`src/rtl/cpu_run_controller.sv`:
```
// Run-and-dump sequencer for the R-type pipelined CPU.
// It feeds the CPU its own next address until the last instruction, holds the
// PC while the pipeline drains, then streams every register-file word out
// over a valid/ready handshake.
module cpu_run_controller #(
    parameter int ADDR_W       = 32,
    parameter int DATA_W       = 32,
    parameter int INSTR_MAX    = 128,
    parameter int INSTR_STEP   = 4,
    parameter int REG_MAX      = 32,
    parameter int DRAIN_CYCLES = 5,
    parameter int MAX_CYCLES   = 1024,
    parameter int CNT_W        = 16
) (
    input  logic                       clk,
    input  logic                       rst,
    input  logic                       start,
    input  logic [ADDR_W-1:0]          pc_in,
    output logic [ADDR_W-1:0]          pc_out,
    output logic                       cpu_en,
    output logic [$clog2(REG_MAX)-1:0] rf_raddr,
    input  logic [DATA_W-1:0]          rf_rdata,
    output logic                       dump_valid,
    input  logic                       dump_ready,
    output logic [DATA_W-1:0]          dump_data,
    output logic [$clog2(REG_MAX)-1:0] dump_index,
    output logic                       busy,
    output logic                       done,
    output logic                       timeout,
    output logic [CNT_W-1:0]           cycle_count
);

    localparam int IDX_W = $clog2(REG_MAX);
    localparam int DRN_W = $clog2(DRAIN_CYCLES + 1);

    localparam logic [ADDR_W-1:0] END_ADDR = ADDR_W'(INSTR_MAX - INSTR_STEP);
    localparam logic [CNT_W-1:0]  TMO_LAST = CNT_W'(MAX_CYCLES - 1);
    localparam logic [DRN_W-1:0]  DRN_LAST = DRN_W'(DRAIN_CYCLES - 1);
    localparam logic [IDX_W-1:0]  IDX_LAST = IDX_W'(REG_MAX - 1);

    typedef enum logic [2:0] {
        S_IDLE,
        S_RUN,
        S_DRAIN,
        S_LOAD,
        S_OUT,
        S_DONE
    } state_t;

    state_t            state;
    state_t            state_n;
    logic [DRN_W-1:0]  drain_cnt;
    logic [DRN_W-1:0]  drain_cnt_n;
    logic [ADDR_W-1:0] pc_n;
    logic [IDX_W-1:0]  idx_n;
    logic [DATA_W-1:0] data_n;
    logic [IDX_W-1:0]  dix_n;
    logic              valid_n;
    logic              timeout_n;
    logic [CNT_W-1:0]  count_n;

    // Cycle counter sticks at all-ones instead of wrapping.
    function automatic logic [CNT_W-1:0] sat_inc(input logic [CNT_W-1:0] v);
        return (v == '1) ? v : v + CNT_W'(1);
    endfunction

    // State and datapath registers; status flags decode the upcoming state so
    // they are registered yet line up with the state they describe.
    always_ff @(posedge clk) begin
        if (rst) begin
            state       <= S_IDLE;
            drain_cnt   <= '0;
            pc_out      <= '0;
            rf_raddr    <= '0;
            dump_data   <= '0;
            dump_index  <= '0;
            dump_valid  <= 1'b0;
            timeout     <= 1'b0;
            cycle_count <= '0;
            cpu_en      <= 1'b0;
            busy        <= 1'b0;
            done        <= 1'b0;
        end else begin
            state       <= state_n;
            drain_cnt   <= drain_cnt_n;
            pc_out      <= pc_n;
            rf_raddr    <= idx_n;
            dump_data   <= data_n;
            dump_index  <= dix_n;
            dump_valid  <= valid_n;
            timeout     <= timeout_n;
            cycle_count <= count_n;
            cpu_en      <= (state_n == S_RUN) || (state_n == S_DRAIN);
            busy        <= (state_n == S_RUN) || (state_n == S_DRAIN) ||
                           (state_n == S_LOAD) || (state_n == S_OUT);
            done        <= (state_n == S_DONE);
        end
    end

    // Next-state and next-register values; everything holds unless a state
    // explicitly updates it. rf_raddr doubles as the dump word index.
    always_comb begin
        state_n     = state;
        drain_cnt_n = drain_cnt;
        pc_n        = pc_out;
        idx_n       = rf_raddr;
        data_n      = dump_data;
        dix_n       = dump_index;
        valid_n     = dump_valid;
        timeout_n   = timeout;
        count_n     = cycle_count;

        case (state)
            S_IDLE, S_DONE: begin
                if (start) begin
                    state_n     = S_RUN;
                    pc_n        = '0;
                    count_n     = '0;
                    timeout_n   = 1'b0;
                    drain_cnt_n = '0;
                    idx_n       = '0;
                end
            end
            S_RUN: begin
                count_n = sat_inc(cycle_count);
                // End check looks at the address already presented to the CPU,
                // so an overshooting pc_in is loaded once before draining.
                if (pc_out >= END_ADDR) begin
                    state_n = S_DRAIN;
                end else if (cycle_count == TMO_LAST) begin
                    timeout_n = 1'b1;
                    state_n   = S_DRAIN;
                end else begin
                    pc_n = pc_in;
                end
            end
            S_DRAIN: begin
                if (drain_cnt == DRN_LAST) begin
                    state_n = S_LOAD;
                end else begin
                    drain_cnt_n = drain_cnt + DRN_W'(1);
                end
            end
            S_LOAD: begin
                data_n  = rf_rdata;
                dix_n   = rf_raddr;
                valid_n = 1'b1;
                state_n = S_OUT;
            end
            S_OUT: begin
                if (dump_ready) begin
                    valid_n = 1'b0;
                    if (rf_raddr == IDX_LAST) begin
                        state_n = S_DONE;
                    end else begin
                        idx_n   = rf_raddr + IDX_W'(1);
                        state_n = S_LOAD;
                    end
                end
            end
            default: begin
                state_n = S_IDLE;
            end
        endcase
    end

endmodule

```
`config.mk`:
```
export PLATFORM = asap7
export DESIGN_NAME = cpu_run_controller
export DESIGN_NICKNAME = d
export VERILOG_FILES = /design/src/rtl/cpu_run_controller.sv
export SDC_FILE = /design/constraint.sdc
export NUM_CORES = 1
export LEC_CHECK = 0
export BUFFER_PORTS_ARGS = -buffer_cell BUFx2_ASAP7_75t_R
export CAP_MARGIN = 15
export CORE_MARGIN = 1
export CORE_UTILIZATION = 30
export CORNER = BC
export CTS_CLUSTER_SIZE = 8
export DETAILED_ROUTE_END_ITERATION = 7
export HOLD_SLACK_MARGIN = 6.0
export MAX_ROUTING_LAYER = M5
export PLACE_DENSITY = 0.49
export SYNTH_ARGS = -nofsm -noshare
export SYNTH_HDL_FRONTEND = slang
export SYNTH_SLANG_ARGS = --single-unit
```
`constraint.sdc`:
```
# times in ps, capacitances in fF
create_clock -name clk -period 590 [get_ports clk]
set_input_delay 29.5 -clock clk [delete_from_list [all_inputs] [get_ports clk]]
set_output_delay 29.5 -clock clk [all_outputs]
set_load 0.5 [all_outputs]
```
==> implementation parameters, run 1 <==
Parameter                              Value

Outcome
  Status ... complete, no violations

Placed design
  Number of buffers inserted by port buffering ... approximately 160
  Half-perimeter wire length after detailed placement ... 1203 µm
  Placement Cell Area ... just over 80 µm²
  Final Wtd Congestion ... roughly 0.57

Worst setup path
  Most common cell on crit path ... AND5x1_ASAP7_75t_R
  Critical path endpoint category ... flop
  Kind of critical path ... reg -> reg
  Data arrival time of the critical path ... roughly 330 ps
  CP cell instances ... AND4x1 -> AND5x1 -> AND3x1 -> AND5x1 -> OA21x2
  Worst stage delay on the critical path ... 105 ps
  Critical Path Start Type ... flop
  Critical path peak fanout ... 40
  Highest-delay cell along the critical path ... AND3x1_ASAP7_75t_R
  Data required time at the worst endpoint ... about 630 ps

Finish
  Footprint of the multi-input gates ... about 34 µm²
  Share of final-layout standard cells stronger than drive strength 1 ... 0.4663
  Number of diodes ... 0
  Number of nets in the finished design ... between 800 and 900
  Layout-stage area growth over the synthesis result ... 23.73%
  Total of fill cells in the finished design ... approximately 1200
  Area taken by flip-flops and latches ... ~29 µm²
  Post-layout instance area ... 87.87 µm²

STA
  Tcrit/Tclk final ... 0.4917
  RSZ-0062 raised after global routing ... false
  Transition time at the pin with the least slew margin ... approximately 230 ps
  Worst slew margin ... 0.2862
  Final setup viols ... 0
  Fmax ... around 3400 MHz
  Final hold viol count ... 0
  Clock Skews ... just under 4 ps
  Max Slew Vio Count ... 0
  Total Neg Setup Slack ... 0 ps
  Final critical-path required period ... approximately 290 ps

Synthesis
  Average footprint of a synthesized cell ... ~0.12 µm²
  Synth warn ... 1
  Count of distinct cell types in the synthesized netlist ... 30
  Net count after synthesis ... between 600 and 700
  Synthesized instance count ... about 580
  Post-synthesis sequential area ratio ... 0.4147
  Number of storage elements in the synthesis netlist ... between 100 and 150
  Area of the mapped netlist ... 71.02 µm²

Clocking
  Clock Sinks ... just over 100
  H-Tree Level Count ... 3
  Number of buffers inserted to repair setup after CTS ... 0
  Cell at the root of the clock tree ... BUFx4_ASAP7_75t_R
  Clock tree from TritonCTS ... built
  Post-cts hold buffer count ... 34
  Buffers from clock root to sink, at most ... 2
  Clock transition time at the flip-flop clock pins of the worst setup and hold paths ... 24 ps
  CTS-repair resized insts ... 0
  Total clock buffers created by CTS ... 9
  Clock insertion delay at the later pin of the skew report ... just over 50 ps

Power and ir drop
  Internal Pwr Total ... 628.3 µW
  Sequential power share ... 0.360
  Switching Share ... 0.3852
  P_leak ... roughly 0.058 µW
  Sw power ... approximately 400 µW
  Max rail drop VDD ... ~4800 µV
  Fraction of power consumed by the clock network ... 0.179
  Total power divided by cell area ... around 12000 mW/mm²
  Share of power burned in combinational logic ... 0.461

Drt
  Detailed-route vias per instance ... between 6 and 7
  Drt wl/cell ... 1.957 µm
  Iteration-0 DRC Markers ... 130
  DRT antenna net count ... 0
  DRC ... 0
  Detailed-route wire length ... 1701 µm
  DR vias ... around 5600
  Drt first pass iters ... 2

Floorplan
  Die area ... around 300 µm²
  Initial Utilization ... 0.3063
  Placement row count ... 56
  DIE HEIGHT ... ~17 µm
  Number of placed I/O pins ... roughly 160
  Die extent in x ... ~17 µm
  Total core area ... 231.9 µm²

Global route
  Total congestion overflow after global routing ... 0
  Overall routing resource usage ... 0.08733
  Vias in the first global route ... approximately 5500
  Global-route wire length before repair ... roughly 2700 µm
  Largest net degree at the start of global routing ... just over 80

Run
  Max-cap violations ... 0

Worst hold path
  Min-delay worst type ... in -> reg
-- synth_stat cells --
cell type	count	area (µm²)
OA31x2_ASAP7_75t_R	1	0.2187
OR4x1_ASAP7_75t_R	5	0.5103
BUFx2_ASAP7_75t_R	35	2.552
OAI22x1_ASAP7_75t_R	1	0.1458
INVx1_ASAP7_75t_R	106	4.636
DFFHQNx1_ASAP7_75t_R	101	29.45
AO221x1_ASAP7_75t_R	1	0.1458
NAND3x1_ASAP7_75t_R	3	0.4811
AO32x1_ASAP7_75t_R	4	0.4666
BUFx6f_ASAP7_75t_R	4	0.5832
AND2x2_ASAP7_75t_R	10	0.8748
OA211x2_ASAP7_75t_R	43	5.016
NAND2x1_ASAP7_75t_R	12	1.050
OR4x2_ASAP7_75t_R	1	0.1166
NOR2x1_ASAP7_75t_R	36	3.149
AOI211x1_ASAP7_75t_R	3	0.5249
AND2x4_ASAP7_75t_R	1	0.1458
OA22x2_ASAP7_75t_R	1	0.1458
AO21x1_ASAP7_75t_R	15	1.312
OR3x2_ASAP7_75t_R	1	0.1021
AND4x1_ASAP7_75t_R	7	0.7144
AND5x1_ASAP7_75t_R	4	0.4666
OAI21x1_ASAP7_75t_R	6	0.6998
OA21x2_ASAP7_75t_R	37	3.776
OR2x2_ASAP7_75t_R	43	3.762
OR3x1_ASAP7_75t_R	23	2.012
OR5x1_ASAP7_75t_R	8	0.9331
XNOR2x2_ASAP7_75t_R	2	0.3208
AOI21x1_ASAP7_75t_R	20	2.333
AND3x1_ASAP7_75t_R	50	4.374
-- per-layer routing --
metal	vias to the layer above	track usage	share of wire	wire (µm)
M2	2941	0.1659	0.46	779
M4	55	0.02076	0.079	135
M7	-	-	0	0
M3	302	0.1228	0.43	737
M5	0	0.01987	0.028	48
M6	0	-	0	0
M1	2276	-	-	-
-- logic make-up after synthesis --
kind of cell / Yosys count / synth area share
flops: 101 / 0.4147
buf+inv: 145 / 0.1094
simple gates: 204 / 0.2632
xor+xnor: 2 / 0.004517
compound gates: 132 / 0.2082
-- cells in the final DEF, fill, tap and decap left out --
cell	instances
AND2x2_ASAP7_75t_R	10
AND2x4_ASAP7_75t_R	1
AND3x1_ASAP7_75t_R	50
AND4x1_ASAP7_75t_R	7
AND5x1_ASAP7_75t_R	4
AO21x1_ASAP7_75t_R	15
AO221x1_ASAP7_75t_R	1
AO32x1_ASAP7_75t_R	4
AOI211x1_ASAP7_75t_R	3
AOI21x1_ASAP7_75t_R	20
BUFx12_ASAP7_75t_R	2
BUFx2_ASAP7_75t_R	196
BUFx24_ASAP7_75t_R	1
BUFx4_ASAP7_75t_R	9
CKINVDCx5p33_ASAP7_75t_R	1
DFFHQNx1_ASAP7_75t_R	101
INVx1_ASAP7_75t_R	105
INVx2_ASAP7_75t_R	1
INVx3_ASAP7_75t_R	1
INVx5_ASAP7_75t_R	2
NAND2x1_ASAP7_75t_R	12
NAND3x1_ASAP7_75t_R	3
NOR2x1_ASAP7_75t_R	36
OA211x2_ASAP7_75t_R	43
OA21x2_ASAP7_75t_R	37
OA22x2_ASAP7_75t_R	1
OA31x2_ASAP7_75t_R	1
OAI21x1_ASAP7_75t_R	6
OAI22x1_ASAP7_75t_R	1
OR2x2_ASAP7_75t_R	43
OR3x1_ASAP7_75t_R	23
OR3x2_ASAP7_75t_R	1
OR4x1_ASAP7_75t_R	5
OR4x2_ASAP7_75t_R	1
OR5x1_ASAP7_75t_R	8
XNOR2x2_ASAP7_75t_R	2
-- stage by stage --
step | util | total power, µW | hold WS [ps] | instances | setup WS [ps]
5_1_grt | 0.3790 | 1010 | 6.564 | 869 | 292.8
3_5_place_dp | 0.3578 | 812.0 | 40.19 | 819 | 298.0
4_1_cts | 0.3790 | 993.8 | 7.126 | 869 | 299.2
3_3_place_gp | 0.3578 | 837.2 | 39.58 | 819 | 302.3
2_1_floorplan | - | 896.8 | 37.36 | 584 | 379.2
6_report | 0.3790 | 1022 | 9.377 | 869 | 299.9
-- cell type report --
type | instances | area share
sequential | 101 | 0.3352
timing repair buffer | 196 | 0.1626
multi-input combinational | 338 | 0.3846
clock buffer | 12 | 0.02074
clock inverter | 4 | 0.006803
inverter | 106 | 0.05293
tap | 112 | 0.03717
-- power groups by stage --
stage | sequential, µW | clock, µW | combinational [µW]
after floorplan | 388 | 0 | 509
after global placement | 378 | 0 | 459
after detailed placement | 379 | 0 | 433
after CTS | 368 | 187 | 438
after global routing | 370 | 195 | 445
final | 368 | 183 | 471
-- critical path, delay by kind of cell, from the launching register on --
family          cells  cell delay [ps]
flops               1               47
simple gates        4              213
compound gates      1               17
-- registers in the layout, indices dropped and copies added, names as in the netlist, 3 cells and up --
name / count
rf_raddr: 5
dump_data: 32
cycle_count: 16
state: 3
dump_index: 5
pc_out: 32
drain_cnt: 3
-- path summary, 6_finish.rpt --
check / start / endpoint / slack [ps] / depth (start not counted)
min reg2reg: rf_raddr[4]$_SDFFE_PP0P_ / rf_raddr[4]$_SDFFE_PP0P_ / 40 / 1
max: pc_out[23]$_SDFFE_PP0P_ / timeout$_SDFFE_PP0P_ / 300 / 5
min: rf_rdata[30] / dump_data[30]$_SDFFE_PP0P_ / 9 / 3
max reg2reg: pc_out[23]$_SDFFE_PP0P_ / timeout$_SDFFE_PP0P_ / 300 / 5
(Power assumes the default switching activity.)
==> inputs of run 2 (changes only) <==
--- a/config.mk
+++ b/config.mk
@@ -14,7 +14,7 @@
 export DETAILED_ROUTE_END_ITERATION = 7
 export HOLD_SLACK_MARGIN = 6.0
 export MAX_ROUTING_LAYER = M5
-export PLACE_DENSITY = 0.49
+export PLACE_DENSITY = 0.51
 export SYNTH_ARGS = -nofsm -noshare
 export SYNTH_HDL_FRONTEND = slang
 export SYNTH_SLANG_ARGS = --single-unit
==> constraint.sdc (replaced) <==
# times in ps, capacitances in fF
create_clock -name clk -period 250 [get_ports clk]
set_input_delay 12.5 -clock clk [delete_from_list [all_inputs] [get_ports clk]]
set_output_delay 12.5 -clock clk [all_outputs]
set_load 0.5 [all_outputs]
==> run 2 against run 1 <==
  * Global-route usage is 0.52 points higher
  * First-iteration DRC count is 28% lower
  * Largest cell class unchanged
  * Register-to-register slack worse by 280 ps
  * Critical path type unchanged
==> implementation parameters, run 2 (synthesis gave the netlist of run 1 again) <==
Parameter                              Value

Outcome
  Status ... complete, no violations (unchanged)

Power and ir drop
  Total power divided by cell area ... 28400 mW/mm² (was 11630 mW/mm²)
  P_leak ... 0.06507 µW (was 0.05778 µW)
  Max rail drop VDD ... 20860 µV (was 4777 µV)

Floorplan
  Die extent in x ... 17.39 µm (unchanged)
  Die area ... 302.3 µm² (unchanged)
  DIE HEIGHT ... 17.39 µm (unchanged)
  Initial Utilization ... 0.3063 (unchanged)
  Placement row count ... 56 (unchanged)
  Total core area ... 231.9 µm² (unchanged)
  Number of placed I/O pins ... 163 (unchanged)

Clocking
  Number of buffers inserted to repair setup after CTS ... 0 (unchanged)
  Total clock buffers created by CTS ... 9 (unchanged)
  Clock Sinks ... 101 (unchanged)
  Clock transition time at the flip-flop clock pins of the worst setup and hold paths ... 24 ps (about the same)
  Clock tree from TritonCTS ... built (unchanged)
  Buffers from clock root to sink, at most ... 2 (unchanged)
  Cell at the root of the clock tree ... BUFx4_ASAP7_75t_R (unchanged)
  Clock insertion delay at the later pin of the skew report ... 51 ps (about the same)
  H-Tree Level Count ... 3 (unchanged)

Global route
  Total congestion overflow after global routing ... 0 (unchanged)
  Largest net degree at the start of global routing ... 41 (was 83)
  Global-route wire length before repair ... 2816 µm (was 2652 µm)
  Overall routing resource usage ... 0.09249 (was 0.08733)
  Vias in the first global route ... 5788 (was 5479)

Worst setup path
  WP buf/inv ... 2 (was 0)
  Worst stage delay on the critical path ... 47 ps (was 105 ps)
  Critical path peak fanout ... 18 (was 40)
  Critical Path Start Type ... flop (unchanged)
  Kind of critical path ... reg -> reg (unchanged)
  Highest-delay cell along the critical path ... DFFHQNx1_ASAP7_75t_R (was AND3x1_ASAP7_75t_R)
  Cell family contributing the most delay on the critical path ... simple AND/OR/NAND/NOR gates (unchanged)
  CP cell instances ... OR3x1 -> OR2x2 -> OA211x2 -> BUFx6f -> AND3x1 -> BUFx2 -> OA21x2 (was AND4x1 -> AND5x1 -> AND3x1 -> AND5x1 -> OA21x2)
  Data required time at the worst endpoint ... 294 ps (was 632 ps)
  Data arrival time of the critical path ... 279 ps (was 332 ps)
  Critical path endpoint category ... flop (unchanged)

STA
  Transition time at the pin with the least slew margin ... 82.54 ps (was 228.4 ps)
  RSZ-0062 raised after global routing ... false (unchanged)
  Fmax ... 4257 MHz (was 3447 MHz)
  Max Slew Vio Count ... 0 (unchanged)
  Final hold viol count ... 0 (unchanged)
  Clock Skews ... 3.579 ps (was 3.890 ps)
  Setup slack after layout ... 15.10 ps (was 299.9 ps)
  Final critical-path required period ... 234.9 ps (was 290.1 ps)
  Final setup viols ... 0 (unchanged)
  Tcrit/Tclk final ... 0.9396 (was 0.4917)
  Total Neg Setup Slack ... 0 ps (unchanged)
  Worst slew margin ... 0.7421 (was 0.2862)

Drt
  DRC ... 0 (unchanged)
  Detailed-route wire length ... 1820 µm (was 1701 µm)
  DRT antenna net count ... 0 (unchanged)
  Wire length on M2 ... 798 µm (was 779 µm)
  Drt wl/cell ... 1.829 µm (was 1.957 µm)
  M4 routed wirelength ... 150 µm (was 135 µm)
  Routed length on M3 ... 822 µm (was 737 µm)
  Detailed-route vias per instance ... 6.132 (was 6.414)
  DR vias ... 6101 (was 5574)
  Drt first pass iters ... 3 (was 2)
  Iteration-0 DRC Markers ... 94 (was 130)

Placed design
  Placement Cell Area ... 85.02 µm² (was 82.97 µm²)
  DP Worst Slack ... 25.10 ps (was 298.0 ps)
  Half-perimeter wire length after detailed placement ... 1284 µm (was 1203 µm)
  Number of buffers inserted by port buffering ... 162 (unchanged)
  Final Wtd Congestion ... 0.5707 (was 0.5694)

Finish
  Post-layout instance area ... 97.48 µm² (was 87.87 µm²)
  Top library cells by usage in the layout, fill and taps aside ... 302 x BUFx2_ASAP7_75t_R, 105 x INVx1_ASAP7_75t_R, 101 x DFFHQNx1_ASAP7_75t_R, 50 x AND3x1_ASAP7_75t_R (was 196 x BUFx2_ASAP7_75t_R, 105 x INVx1_ASAP7_75t_R, 101 x DFFHQNx1_ASAP7_75t_R, 50 x AND3x1_ASAP7_75t_R)
  Number of diodes ... 0 (unchanged)
  Most common cell after layout, fill and taps aside ... BUFx2_ASAP7_75t_R (unchanged)
  Final Util ... 0.4204 (was 0.3790)
  Share of final-layout standard cells stronger than drive strength 1 ... 0.5425 (was 0.4663)
  Largest registers ... dump_data (32), pc_out (32), cycle_count (16) (unchanged)
  Number of nets in the finished design ... 946 (was 820)
  Layout-stage area growth over the synthesis result ... 37.26% (was 23.73%)

Worst hold path
  Min-delay worst type ... in -> reg (unchanged)

Run
  Max-cap violations ... 0 (unchanged)
run 2: power breakdown:
part           leakage (µW)  switching [µW]  internal, µW  total (µW)
Clock               0.00170             241           169         410
Sequential           0.0166            91.8           812         904
Combinational        0.0467             774           679        1450
Total                0.0651            1110          1660        2770
run 2: through the flow:
stage | hold WS (ps) | total power [µW] | std cells
floorplan | 22.98 | 2116 | 584
global placement | 36.07 | 2356 | 839
detailed placement | 35.54 | 2357 | 839
CTS | 6.100 | 2861 | 980
global route | 6.011 | 2892 | 995
finish | 8.286 | 2768 | 995
run 2: cell type report:
cell class              count  area [µm²]
flip-flops and latches    101       29.45
multi-input cells         338       33.80
well taps                 112       3.266
clock inverters             5      0.7873
clock buffers              11       1.473
fillers                  1125       134.4
inverters                 106       4.651
repair buffers            322       24.06
run 2: final timing paths:
path | to | startpoint | slack, ps | cells after the start
worst min-delay path | pc_out[22]$_SDFFE_PP0P_ | pc_in[22] | 8 | 5
worst max register to register | pc_out[1]$_SDFFE_PP0P_ | cycle_count[4]$_SDFFE_PP0P_ | 15 | 7
worst min register to register | rf_raddr[4]$_SDFFE_PP0P_ | rf_raddr[4]$_SDFFE_PP0P_ | 40 | 1
worst max-delay path | pc_out[1]$_SDFFE_PP0P_ | cycle_count[4]$_SDFFE_PP0P_ | 15 | 7
run 2: layer usage:
metal,up-vias,share of wire,global-route usage
M4,52,0.082,0.02257
M6,0,0,-
M3,327,0.45,0.1346
M5,0,0.026,0.01570
M2,3194,0.44,0.1742
M1,2528,-,-
M7,-,0,-
run 2: worst register-to-register path: stages, from the launching register on:
cell and delay [ps]:
DFFHQNx1_ASAP7_75t_R 47, OR3x1_ASAP7_75t_R 31, OR2x2_ASAP7_75t_R 28, OA211x2_ASAP7_75t_R 45, BUFx6f_ASAP7_75t_R 29, AND3x1_ASAP7_75t_R 19
BUFx2_ASAP7_75t_R 13, OA21x2_ASAP7_75t_R 14
run 2: timing repair:
item,CTS,global route
hold buffers,125,15
endpoints found under the hold margin,80,15
gates resized for setup,0,0
==> inputs of run 3 (changes only) <==
--- a/config.mk
+++ b/config.mk
@@ -14,7 +14,7 @@
 export DETAILED_ROUTE_END_ITERATION = 7
 export HOLD_SLACK_MARGIN = 6.0
 export MAX_ROUTING_LAYER = M5
-export PLACE_DENSITY = 0.51
+export PLACE_DENSITY = 0.49
 export SYNTH_ARGS = -nofsm -noshare
 export SYNTH_HDL_FRONTEND = slang
 export SYNTH_SLANG_ARGS = --single-unit
==> constraint.sdc (replaced) <==
# times in ps, capacitances in fF
create_clock -name clk -period 230 [get_ports clk]
set_input_delay 11.5 -clock clk [delete_from_list [all_inputs] [get_ports clk]]
set_output_delay 11.5 -clock clk [all_outputs]
set_load 0.5 [all_outputs]
==> run 3 against run 2 <==
  * Clock power increased by 11%
  * First-iteration DRC count increased by 14%
  * Sequential power increased by 7.6%
  * Core utilization increased by 0.77 points
  * Register-to-register slack got worse by 12 ps
  * Global-route usage about the same
  * Sequential cell count unchanged
  * Count of clock-buffer cells in the layout increased by 1
  * Sequential share of layout area decreased by 0.54 points
  * Largest power group unchanged
  * Worst setup slack got worse by 12 ps
  * Power increased by 9.2%
  * Worst hold slack got worse by 2.2 ps
==> implementation parameters, run 3 (synthesis gave the netlist of run 1 again) <==
Parameter                              Value

Outcome
  Status ... complete, no violations (unchanged)

STA
  RSZ-0062 raised after global routing ... false (unchanged)
  Clock Skews ... 5.035 ps (was 3.579 ps)
  Transition time at the pin with the least slew margin ... 88.97 ps (was 82.54 ps)
  Worst slew margin ... 0.7220 (was 0.7421)
  Final setup viols ... 0 (unchanged)
  Final hold viol count ... 0 (unchanged)
  Tcrit/Tclk final ... 0.9875 (was 0.9396)
  Fmax ... 4403 MHz (was 4257 MHz)
  Final critical-path required period ... 227.1 ps (was 234.9 ps)
  Max Slew Vio Count ... 0 (unchanged)
  Total Neg Setup Slack ... 0 ps (unchanged)

Finish
  Top library cells by usage in the layout, fill and taps aside ... 312 x BUFx2_ASAP7_75t_R, 105 x INVx1_ASAP7_75t_R, 101 x DFFHQNx1_ASAP7_75t_R, 50 x AND3x1_ASAP7_75t_R (was 302 x BUFx2_ASAP7_75t_R, 105 x INVx1_ASAP7_75t_R, 101 x DFFHQNx1_ASAP7_75t_R, 50 x AND3x1_ASAP7_75t_R)
  Number of diodes ... 0 (unchanged)
  Footprint of the multi-input gates ... 33.80 µm² (unchanged)
  Largest registers ... dump_data (32), pc_out (32), cycle_count (16) (unchanged)
  Number of cells in the finished layout apart from fillers ... 1017 (was 995)
  Number of nets in the finished design ... 968 (was 946)
  Layout-stage area growth over the synthesis result ... 39.77% (was 37.26%)
  Area taken by flip-flops and latches ... 29.45 µm² (unchanged)
  Post-layout instance area ... 99.26 µm² (was 97.48 µm²)
  Total of fill cells in the finished design ... 1172 (was 1125)
  Share of final-layout standard cells stronger than drive strength 1 ... 0.5536 (was 0.5425)
  Most common cell after layout, fill and taps aside ... BUFx2_ASAP7_75t_R (unchanged)

Clocking
  CTS-repair resized insts ... 0 (unchanged)
  Clock tree from TritonCTS ... built (unchanged)
  Clock Sinks ... 101 (unchanged)
  H-Tree Level Count ... 3 (unchanged)
  Clock insertion delay at the later pin of the skew report ... 52 ps (was 51 ps)
  Cell at the root of the clock tree ... BUFx4_ASAP7_75t_R (unchanged)
  Clock transition time at the flip-flop clock pins of the worst setup and hold paths ... 26 ps (was 24 ps)
  Buffers from clock root to sink, at most ... 2 (unchanged)
  Total clock buffers created by CTS ... 9 (unchanged)

Worst setup path
  Kind of critical path ... reg -> reg (unchanged)
  Data required time at the worst endpoint ... 272 ps (was 294 ps)
  WP buf/inv ... 2 (unchanged)
  Critical path peak fanout ... 33 (was 18)
  Register-to-Register Path Depth ... 7 (unchanged)
  Data arrival time of the critical path ... 269 ps (was 279 ps)
  Stages on worst setup path ... 7 (unchanged)
  Most common cell on crit path ... AND3x1_ASAP7_75t_R
  Highest-delay cell along the critical path ... DFFHQNx1_ASAP7_75t_R (unchanged)
  Cell family contributing the most delay on the critical path ... simple AND/OR/NAND/NOR gates (unchanged)
  Critical Path Start Type ... flop (unchanged)
  Critical path endpoint category ... flop (unchanged)
  Worst stage delay on the critical path ... 47 ps (about the same)
  CP cell instances ... AND4x1 -> AND5x1 -> AND3x1 -> BUFx6f -> AND3x1 -> BUFx2 -> OA21x2 (was OR3x1 -> OR2x2 -> OA211x2 -> BUFx6f -> AND3x1 -> BUFx2 -> OA21x2)

Floorplan
  Number of placed I/O pins ... 163 (unchanged)
  Die area ... 302.3 µm² (unchanged)
  Die extent in x ... 17.39 µm (unchanged)
  Total core area ... 231.9 µm² (unchanged)
  Placement row count ... 56 (unchanged)
  DIE HEIGHT ... 17.39 µm (unchanged)
  Initial Utilization ... 0.3063 (unchanged)

Drt
  M4 routed wirelength ... 140 µm (was 150 µm)
  Detailed-route wire length ... 1798 µm (was 1820 µm)
  Wire length on M2 ... 791 µm (was 798 µm)
  Detailed-route vias per instance ... 6.101 (was 6.132)
  Drt wl/cell ... 1.768 µm (was 1.829 µm)
  DR vias ... 6205 (was 6101)
  DRT antenna net count ... 0 (unchanged)
  DRC ... 0 (unchanged)
  Iteration-0 DRC Markers ... 107 (was 94)
  Routed length on M3 ... 815 µm (was 822 µm)
  Drt first pass iters ... 4 (was 3)

Power and ir drop
  Total power divided by cell area ... 30460 mW/mm² (was 28400 mW/mm²)
  Max rail drop VDD ... 20960 µV (was 20860 µV)
  P_leak ... 0.06735 µW (was 0.06507 µW)
  Overall Power ... 3024 µW (was 2768 µW)

Global route
  Vias in the first global route ... 5957 (was 5788)
  Global-route wire length before repair ... 2826 µm (was 2816 µm)
  Overall routing resource usage ... 0.09199 (was 0.09249)
  Largest net degree at the start of global routing ... 41 (unchanged)
  Total congestion overflow after global routing ... 0 (unchanged)

Worst hold path
  Min-delay worst type ... in -> reg (unchanged)
  Depth of the worst hold-timing path ... 4 (was 5)

Placed design
  Number of buffers inserted by port buffering ... 162 (unchanged)
  Half-perimeter wire length after detailed placement ... 1278 µm (was 1284 µm)
  Placement Cell Area ... 85.83 µm² (was 85.02 µm²)
  Number of placed instances with taps included ... 849 (was 839)
  Final Wtd Congestion ... 0.5734 (was 0.5707)

Run
  Max-cap violations ... 0 (unchanged)
-- run 3: metrics by stage --
step	hold slack [ps]	utilization	setup slack, ps
floorplan	21.98	-	19.17
global placement	34.71	0.3702	19.82
detailed placement	34.16	0.3702	17.37
CTS	6.011	0.4245	9.883
global route	5.743	0.4281	0.8856
finish	6.043	0.4281	2.886
-- run 3: cell type report --
class                           instances  share of cell area
Timing Repair Buffer                  344              0.2597
Multi-Input combinational cell        338              0.3405
Clock inverter                          4            0.006169
Sequential cell                       101              0.2967
Tap cell                              112             0.03290
Inverter                              106             0.04686
Clock buffer                           12             0.01719
-- run 3: power by group --
| part | switching, µW | internal [µW] | total (µW) |
|---|---|---|---|
| Combinational | 837 | 760 | 1600 |
| Clock | 248 | 206 | 454 |
| Sequential | 96.0 | 877 | 973 |
-- run 3: worst min-delay path, stage by stage --
cell and delay, ps:
BUFx2_ASAP7_75t_R 10, BUFx2_ASAP7_75t_R 12, BUFx3_ASAP7_75t_R 25, AOI21x1_ASAP7_75t_R 10
-- run 3: path summary, 6_finish.rpt --
check                           start                          end  slack [ps]
min                               rst  cycle_count[3]$_SDFFE_PP0P_           6
max reg2reg   pc_out[25]$_SDFFE_PP0P_      pc_out[11]$_SDFFE_PP0P_           3
min reg2reg  rf_raddr[4]$_SDFFE_PP0P_     rf_raddr[4]$_SDFFE_PP0P_          40
max           pc_out[25]$_SDFFE_PP0P_      pc_out[11]$_SDFFE_PP0P_           3
-- run 3: timing repair --
item	4_1_cts	5_1_grt
setup endpoints to repair	0	4
setup buffers	0	2
endpoints found under the hold margin	86	9
hold buffers	141	9
-- run 3: metal layers --
metal,track usage,part of all wire
M5,0.02027,0.028
M7,-,0
M4,0.01985,0.078
M6,-,0
M3,0.1321,0.45
M2,0.1739,0.44
